**config.mk**
```make
export PLATFORM = asap7
export DESIGN_NAME = dut_chk_fifo
export DESIGN_NICKNAME = d
export VERILOG_FILES = /design/src/rtl/dut_chk_fifo.sv
export SDC_FILE = /design/constraint.sdc
export NUM_CORES = 1
export LEC_CHECK = 0
export ABC_AREA = 1
export BUFFER_PORTS_ARGS = -buffer_cell BUFx2_ASAP7_75t_R
export CORE_MARGIN = 1.5
export CORE_UTILIZATION = 35
export CORNER = TC
export CTS_CLUSTER_SIZE = 28
export DETAILED_ROUTE_END_ITERATION = 10
export PLACE_DENSITY = 0.6
export SYNTH_ARGS = -nofsm -noshare
export SYNTH_HDL_FRONTEND = slang
export SYNTH_SLANG_ARGS = --single-unit
```
**constraint.sdc**
```tcl
# times in ps, capacitances in fF
create_clock -name clk_i -period 380 [get_ports clk_i]
set_input_delay 19 -clock clk_i [delete_from_list [all_inputs] [get_ports clk_i]]
set_output_delay 19 -clock clk_i [all_outputs]
set_load 5 [all_outputs]
```
**src/rtl/dut_chk_fifo.sv**
```systemverilog
// Single-clock expected-sample FIFO with combinational head and a flush.
// A push while full is accepted only when a pop happens on the same edge.
module dut_chk_fifo #(
    parameter int W     = 32,
    parameter int DEPTH = 8
) (
    input  logic         clk_i,
    input  logic         rst_i,
    input  logic         flush_i,
    input  logic         push_i,
    input  logic [W-1:0] data_i,
    input  logic         pop_i,
    output logic [W-1:0] head_o,
    output logic         full_o,
    output logic         empty_o
);
    localparam int AW = $clog2(DEPTH);

    logic [W-1:0] mem_q [DEPTH];
    logic [AW:0]  wr_ptr_q, wr_ptr_d;
    logic [AW:0]  rd_ptr_q, rd_ptr_d;
    logic         do_push, do_pop;

    // Extra pointer bit distinguishes full from empty when the indices meet.
    assign empty_o = (wr_ptr_q == rd_ptr_q);
    assign full_o  = (wr_ptr_q[AW] != rd_ptr_q[AW]) &&
                     (wr_ptr_q[AW-1:0] == rd_ptr_q[AW-1:0]);
    assign do_pop  = pop_i && !empty_o;
    assign do_push = push_i && (!full_o || do_pop);
    assign head_o  = mem_q[rd_ptr_q[AW-1:0]];

    // Next pointers: flush empties the FIFO, otherwise advance on push/pop.
    always_comb begin
        wr_ptr_d = wr_ptr_q;
        rd_ptr_d = rd_ptr_q;
        if (flush_i) begin
            wr_ptr_d = '0;
            rd_ptr_d = '0;
        end else begin
            wr_ptr_d = wr_ptr_q + {{AW{1'b0}}, do_push};
            rd_ptr_d = rd_ptr_q + {{AW{1'b0}}, do_pop};
        end
    end

    // Pointer registers.
    always_ff @(posedge clk_i or posedge rst_i) begin
        if (rst_i) begin
            wr_ptr_q <= '0;
            rd_ptr_q <= '0;
        end else begin
            wr_ptr_q <= wr_ptr_d;
            rd_ptr_q <= rd_ptr_d;
        end
    end

    // Storage write; contents need no reset since the pointers gate reads.
    always_ff @(posedge clk_i) begin
        if (do_push && !flush_i) begin
            mem_q[wr_ptr_q[AW-1:0]] <= data_i;
        end
    end

endmodule

```
==> impl_metrics.yaml, run 1 <==
floorplanning:
  io_pins: 71
  die_area_um2: 678
  coreArea_um2: 522
  start_util_pct: 35.6
  die_w_um: 26.0
  die_h_um: 26.0
  num_rows: 84
placement:
  placed_area_um2: 191
  dp_worst_setup_slack_ps: 34.2
  hpwl_um: 2700
  portBuffers: 70
  place_inst: 1589
  place_congestion: 0.549
sta:
  period_needed_ps: 373
  drv_slew: 0
  fin_skew_ps: 9.08
  post-route-period-util_pct: 98.3
  setup_slack_ps: 6.53
  clock.fmax_ghz: 2.68
  rsz0062_at_grt: "true"
  relSlewSlack_pct: 41.3
  setup_violations: 0
  worst_slew_pin_slew_ps: 188
  hold_viol_final: 0
hold_path:
  hold_class: "in -> reg"
  min_path_cells: 4
  whs_endpoint: "mem_q[5][11]"
  min_from: "data_i[11]"
power:
  p_clk_share_pct: 25.3
  p_sw_uw: 835
  power_mw: 2.70
  swShare_pct: 30.9
  intPower_mw: 1.87
  p_per_area_nw_per_um2: 12900
  pwr-share-seq_pct: 44.2
  combPwrFrac_pct: 30.5
  leakagePower_nw: 185
  vdd_drop_max_v: 0.00376
synthesis:
  synth_area_leaders: "DFFHQNx1, AO21x1, OAI21x1, BUFx2, NAND2x1"
  yosysSeqAreaShare_pct: 41.8
  synth_ff_type: "DFFHQNx1"
  yosysMostFrequentCell: "AO21x1"
  synth_area_per_cell_um2: 0.130
  yosysTopAreaCell: "DFFHQNx1"
  synth_common_cells: "AO21x1, OAI21x1, DFFHQNx1, BUFx2, NAND2x1"
  ys_types: 20
  synth-seq-cells: 264
  yosysTopAreaCellShare_pct: 40.2
  ys_warn_count: 1
  netlist_instances: 1431
  async_flop_share_pct: 3.03
  netlist_area_um2: 186
routing:
  vias: 13999
  drt_iter0_markers: 267
  drt_first_pass_iters: 4
  wl_um: 4870
  drt.antenna.violating_nets: 0
  route.detailed.wl_per_inst_um: 2.79
  drc: 0
  vias_per_cell: 8.01
cells_and_area:
  antenna_cells: 0
  design_area_um2: 210
  areaGrowthSynthToFinish_pct: 13.1
  final_cell_count_no_fill: 1748
  final_nets: 1607
  drive_above_1_share_pct: 18.5
  final_util_pct: 40.3
cts:
  cts.path.max_buffers: 3
  cts.sinks: 264
  tritoncts: "built"
  cts_buffers: 17
  clk_latency_ps: 87
  cts_root_buf: "BUFx8"
  cts_max_level: 1
  clk_pin_slew_ps: 21
global_route:
  grt_overflow_total: 0
  first_global_vias: 12500
  grt_util_all_layers_pct: 8.16
  grt_pass1_wl_um: 7050
  grt_start_max_net_pins: 99
worst_setup_path:
  critPathKind: "reg -> out"
  reg2reg_from: "rd_ptr_q[0]"
  rrSetupSlack_ps: 14
  crit_path_start_kind: "flip-flop"
  crit_fanout: 32
  endpoint_kind: "primary output"
  worstPathRequired_ps: 361
  r2r_end: "mem_q[2][10]"
  worstPathArrival_ps: 354
  r2r_cells: 9
job:
  cap_viol_max_count: 0
run_status:
  status: "completed"
==> state kept, by name (all words and copies together) (netlist names) <==
signal    cells
rd_ptr_q      4
wr_ptr_q      4
mem_q       256
==> through the flow <==
| step | setup TNS [ps] | hold slack, ps |
|---|---|---|
| 2_1_floorplan | 0 | 14.6 |
| 3_3_place_gp | 0 | 40.6 |
| 3_5_place_dp | 0 | 41.2 |
| 4_1_cts | -9.18 | 0.0522 |
| 5_1_grt | -14.2 | 1.67 |
| 6_report | 0 | 2.01 |
==> power by group through the flow <==
stage | Sequential, mW | Clock [mW] | Combinational [mW]
6_report | 1.19 | 0.685 | 0.825
5_1_grt | 1.20 | 0.711 | 0.863
4_1_cts | 1.19 | 0.689 | 0.812
3_5_place_dp | 1.22 | 0 | 0.785
3_3_place_gp | 1.22 | 0 | 0.780
2_1_floorplan | 1.21 | 0 | 0.680
==> cells by family (layout without fill, tap and decap cells) <==
kind of cell,count (synthesis),count (layout),synth area share [%]
buffers and inverters,214,356,7.50
other,1,8,0.0235
and+or+nand+nor,138,138,7.92
xor gates and xnor gates,8,8,0.690
AOI/OAI and AO/OA,806,806,42.1
DFF,264,264,41.8
==> area by class of cell <==
cell class              instances  area [um^2]
flip-flops and latches        264         77.7
multi-input cells             952         94.2
well taps                     168         4.90
clock buffers                  24         6.42
inverters                      79         3.63
fillers                      2466          312
clock inverters                 5         1.08
tie cells                       8        0.350
repair buffers                248         21.9
==> layout by cell type, fill, tap and decap left out <==
| master | synthesis | final |
|---|---|---|
| AND2x2 | 1 | 1 |
| AND3x1 | 8 | 8 |
| AO21x1 | 544 | 544 |
| AOI21x1 | 3 | 3 |
| BUFx10 | 0 | 6 |
| BUFx16f | 0 | 18 |
| BUFx2 | 101 | 172 |
| BUFx24 | 0 | 2 |
| BUFx3 | 31 | 48 |
| BUFx4 | 0 | 2 |
| BUFx4f | 1 | 5 |
| BUFx6f | 2 | 14 |
| BUFx8 | 0 | 5 |
| CKINVDCx14 | 0 | 1 |
| CKINVDCx9p33 | 0 | 1 |
| DFFASRHQNx1 | 8 | 8 |
| DFFHQNx1 | 256 | 256 |
| INVx1 | 79 | 75 |
| INVx2 | 0 | 1 |
| INVx3 | 0 | 4 |
| INVx6 | 0 | 1 |
| INVx8 | 0 | 1 |
| NAND2x1 | 84 | 84 |
| NAND3x1 | 33 | 33 |
| NOR2x1 | 8 | 8 |
| NOR2x2 | 3 | 3 |
| NOR3x1 | 1 | 1 |
| OAI21x1 | 259 | 259 |
| TIEHIx1 | 1 | 8 |
| XNOR2x2 | 4 | 4 |
| XOR2x2 | 4 | 4 |
==> worst max path at each step <==
stage / start / end / slack (ps)
CTS: rd_ptr_q[1] / head_o[9] / -3
detailed placement: wr_ptr_q[3] / mem_q[4][27] / 34
global route: rd_ptr_q[1] / head_o[19] / -3
floorplan: wr_ptr_q[2] / mem_q[7][10] / 46
finish: rd_ptr_q[1] / head_o[0] / 7
global placement: wr_ptr_q[3] / mem_q[4][25] / 36
==> routing by layer <==
metal	up-vias	track usage, %	routed length [um]
M6	0	0	2
M1	5204	-	-
M2	7894	19.7	1890
M5	2	1.21	100
M3	827	17.2	2430
M4	72	1.23	453
M7	-	0	0
==> what timing repair did <==
| item | 4_1_cts | 5_1_grt |
|---|---|---|
| endpoints found under the setup margin | 32 | 59 |
| endpoints found under the hold margin | 270 | 3 |
| pin swaps | 16 | 17 |
| cloned | 1 | 6 |
| hold buffers | 116 | 1 |
| setup buffers | 3 | 3 |
| resized for setup | 28 | 25 |
==> worst max-delay path, stage by stage, from the launching register on <==
cell and delay (ps):
DFFASRHQNx1 65, BUFx10 32, INVx8 11, BUFx16f 23
AO21x1 32, AO21x1 22, AO21x1 23, NAND2x1 18
BUFx3 27
Power figures use the tool's default switching activity.
==> run 2: changes to the inputs <==
- CTS_BUF_LIST: default -> BUFx4_ASAP7_75t_R BUFx8_ASAP7_75t_R
==> run 2 against run 1 <==
Effect of this change:
- the run now ends with negative setup slack unresolved
- via count grew 0.19%
- count of clock-buffer cells in the layout grew 32
- worst setup slack lost 20 ps
- clock skew shrank 3.6 ps
- combinational power shrank 0.6%
- fmax shrank 5.0%
- critical path type unchanged
- non-clock buffer count shrank 12
- largest power group unchanged
- core utilization grew 0.067 points
- register-to-register slack is essentially flat
- sequential share of layout area shrank 0.061 points
- power grew 2.4%
==> impl_metrics.yaml, run 2 (synthesized netlist as in run 1, its figures left out) <==
worst_setup_path:
  critPathBufInv: 4
  worstPathArrival_ps: 374
  critPathKind: "reg -> out"
  r2r_end: "mem_q[6][9]"
  critPathSlowestCell: "DFFASRHQNx1"
  rrSetupSlack_ps: 16
  cpPeakStageDelay_ps: 65
  worstPathCellList: "BUFx10 > INVx8 > BUFx10 > AO21x1 > AO21x1 > AO21x1 > NAND2x1 > BUFx2"
  crit_family: "buffers and inverters"
  path_common_cell: "AO21x1"
  r2r_cells: 9
  reg2reg_from: "rd_ptr_q[0]"
  crit_fanout: 32
  crit_path_start_kind: "flip-flop"
  endpoint_kind: "primary output"
  worstPathRequired_ps: 361
floorplanning:
  die_w_um: 26.0
  coreArea_um2: 522
  die_h_um: 26.0
  start_util_pct: 35.6
  die_area_um2: 678
  io_pins: 71
  num_rows: 84
cts:
  cts_root_buf: "BUFx8"
  cts.sinks: 264
  clk_latency_ps: 83
  cts_max_level: 2
  tritoncts: "built"
  clk_pin_slew_ps: 15
  cts_buffers: 34
  cts.path.max_buffers: 3
placement:
  portBuffers: 70
  place_congestion: 0.549
  hpwl_um: 2700
sta:
  setup_slack_ps: -13.3
  clock.fmax_ghz: 2.54
  relSlewSlack_pct: 42.9
  hold_viol_final: 0
  setup_violations: 1
  worst_slew_pin_slew_ps: 183
  post-route-period-util_pct: 103
  drv_slew: 0
  period_needed_ps: 393
  fin_skew_ps: 5.43
power:
  p_sw_uw: 821
  power_mw: 2.77
  p_clk_share_pct: 27.1
  p_per_area_nw_per_um2: 13200
  pwr-share-seq_pct: 43.2
  swShare_pct: 29.7
  leakagePower_nw: 184
  combPwrFrac_pct: 29.6
  vdd_drop_max_v: 0.00325
  intPower_mw: 1.95
global_route:
  grt_util_all_layers_pct: 8.30
  grt_pass1_wl_um: 7120
  grt_start_max_net_pins: 99
  first_global_vias: 12716
  grt_overflow_total: 0
routing:
  vias_per_cell: 7.94
  route.detailed.wl_per_inst_um: 2.75
  drc: 0
  vias: 14026
  drt.antenna.violating_nets: 0
  drt_first_pass_iters: 4
  wl_um: 4850
  drt_iter0_markers: 269
cells_and_area:
  drive_above_1_share_pct: 19.5
  mostFrequentLayoutCells: "AO21x1, OAI21x1, DFFHQNx1"
  areaGrowthSynthToFinish_pct: 13.3
  antenna_cells: 0
  largest_reg_flops: 256
  final_nets: 1612
  final_util_pct: 40.3
  layout_commonest_cell: "AO21x1"
hold_path:
  min_from: "data_i[28]"
  hold_class: "in -> reg"
  min_path_cells: 4
  whs_endpoint: "mem_q[4][28]"
job:
  cap_viol_max_count: 0
run_status:
  violations: "negative setup slack"
  status: "finished, violations left"
==> run 2: worst max-delay path by stage <==
stage                 from      endpoint  slack, ps  cells after the start
6_report       rd_ptr_q[1]    head_o[15]        -13                      8
5_1_grt        rd_ptr_q[1]    head_o[15]        -19                      8
4_1_cts        rd_ptr_q[0]     head_o[9]        0.2                      7
3_5_place_dp   wr_ptr_q[3]  mem_q[4][27]         34                      8
3_3_place_gp   wr_ptr_q[3]  mem_q[4][25]         36                      8
2_1_floorplan  wr_ptr_q[2]  mem_q[7][10]         46                      9
==> run 2: repair_timing <==
item                                   in CTS  in global routing
endpoints found under the hold margin     270                  0
resized for setup                          27                 23
pin swaps                                   4                 21
cloned                                      1                  4
setup buffers                               3                  3
hold buffers                              107                  0
setup endpoints to repair                  32                 59
==> run 2: area by class of cell <==
class	count	area, um^2
multi-input cells	952	94.2
tie cells	8	0.350
well taps	168	4.90
fillers	2493	311
repair buffers	236	20.7
flip-flops and latches	264	77.7
clock inverters	3	0.233
inverters	79	3.63
clock buffers	56	8.85
==> run 2: per-stage QoR <==
step	instances	instance area, um^2	worst slack [ps]	TNS [ps]	hold WS (ps)
3_5_place_dp	1589	191	34.2	0	41.2
3_3_place_gp	1589	191	35.7	0	40.6
2_1_floorplan	1438	186	46.0	0	14.6
5_1_grt	1766	210	-19.2	-23.5	1.75
4_1_cts	1759	209	0.221	0	0.541
6_report	1766	210	-13.3	-13.3	4.00
==> run 2: metal layers <==
metal,vias to the layer above,global-route usage [%],wire [um]
M1,5227,-,-
M2,7873,20.0,1890
M3,823,17.0,2390
M4,103,1.62,456
M5,0,1.68,112
M6,0,0,0
M7,-,0,0
==> run 2: power by group through the flow <==
stage / clock network, mW / registers [mW] / logic [mW]
final: 0.751 / 1.20 / 0.820
after global routing: 0.784 / 1.21 / 0.859
after CTS: 0.753 / 1.20 / 0.810
after detailed placement: 0 / 1.22 / 0.785
after global placement: 0 / 1.22 / 0.780
after floorplan: 0 / 1.21 / 0.680
==> run 2: worst min-delay path, cell delays in order <==
cell     delay (ps)
BUFx2            15
BUFx2            18
INVx1            34
OAI21x1          14
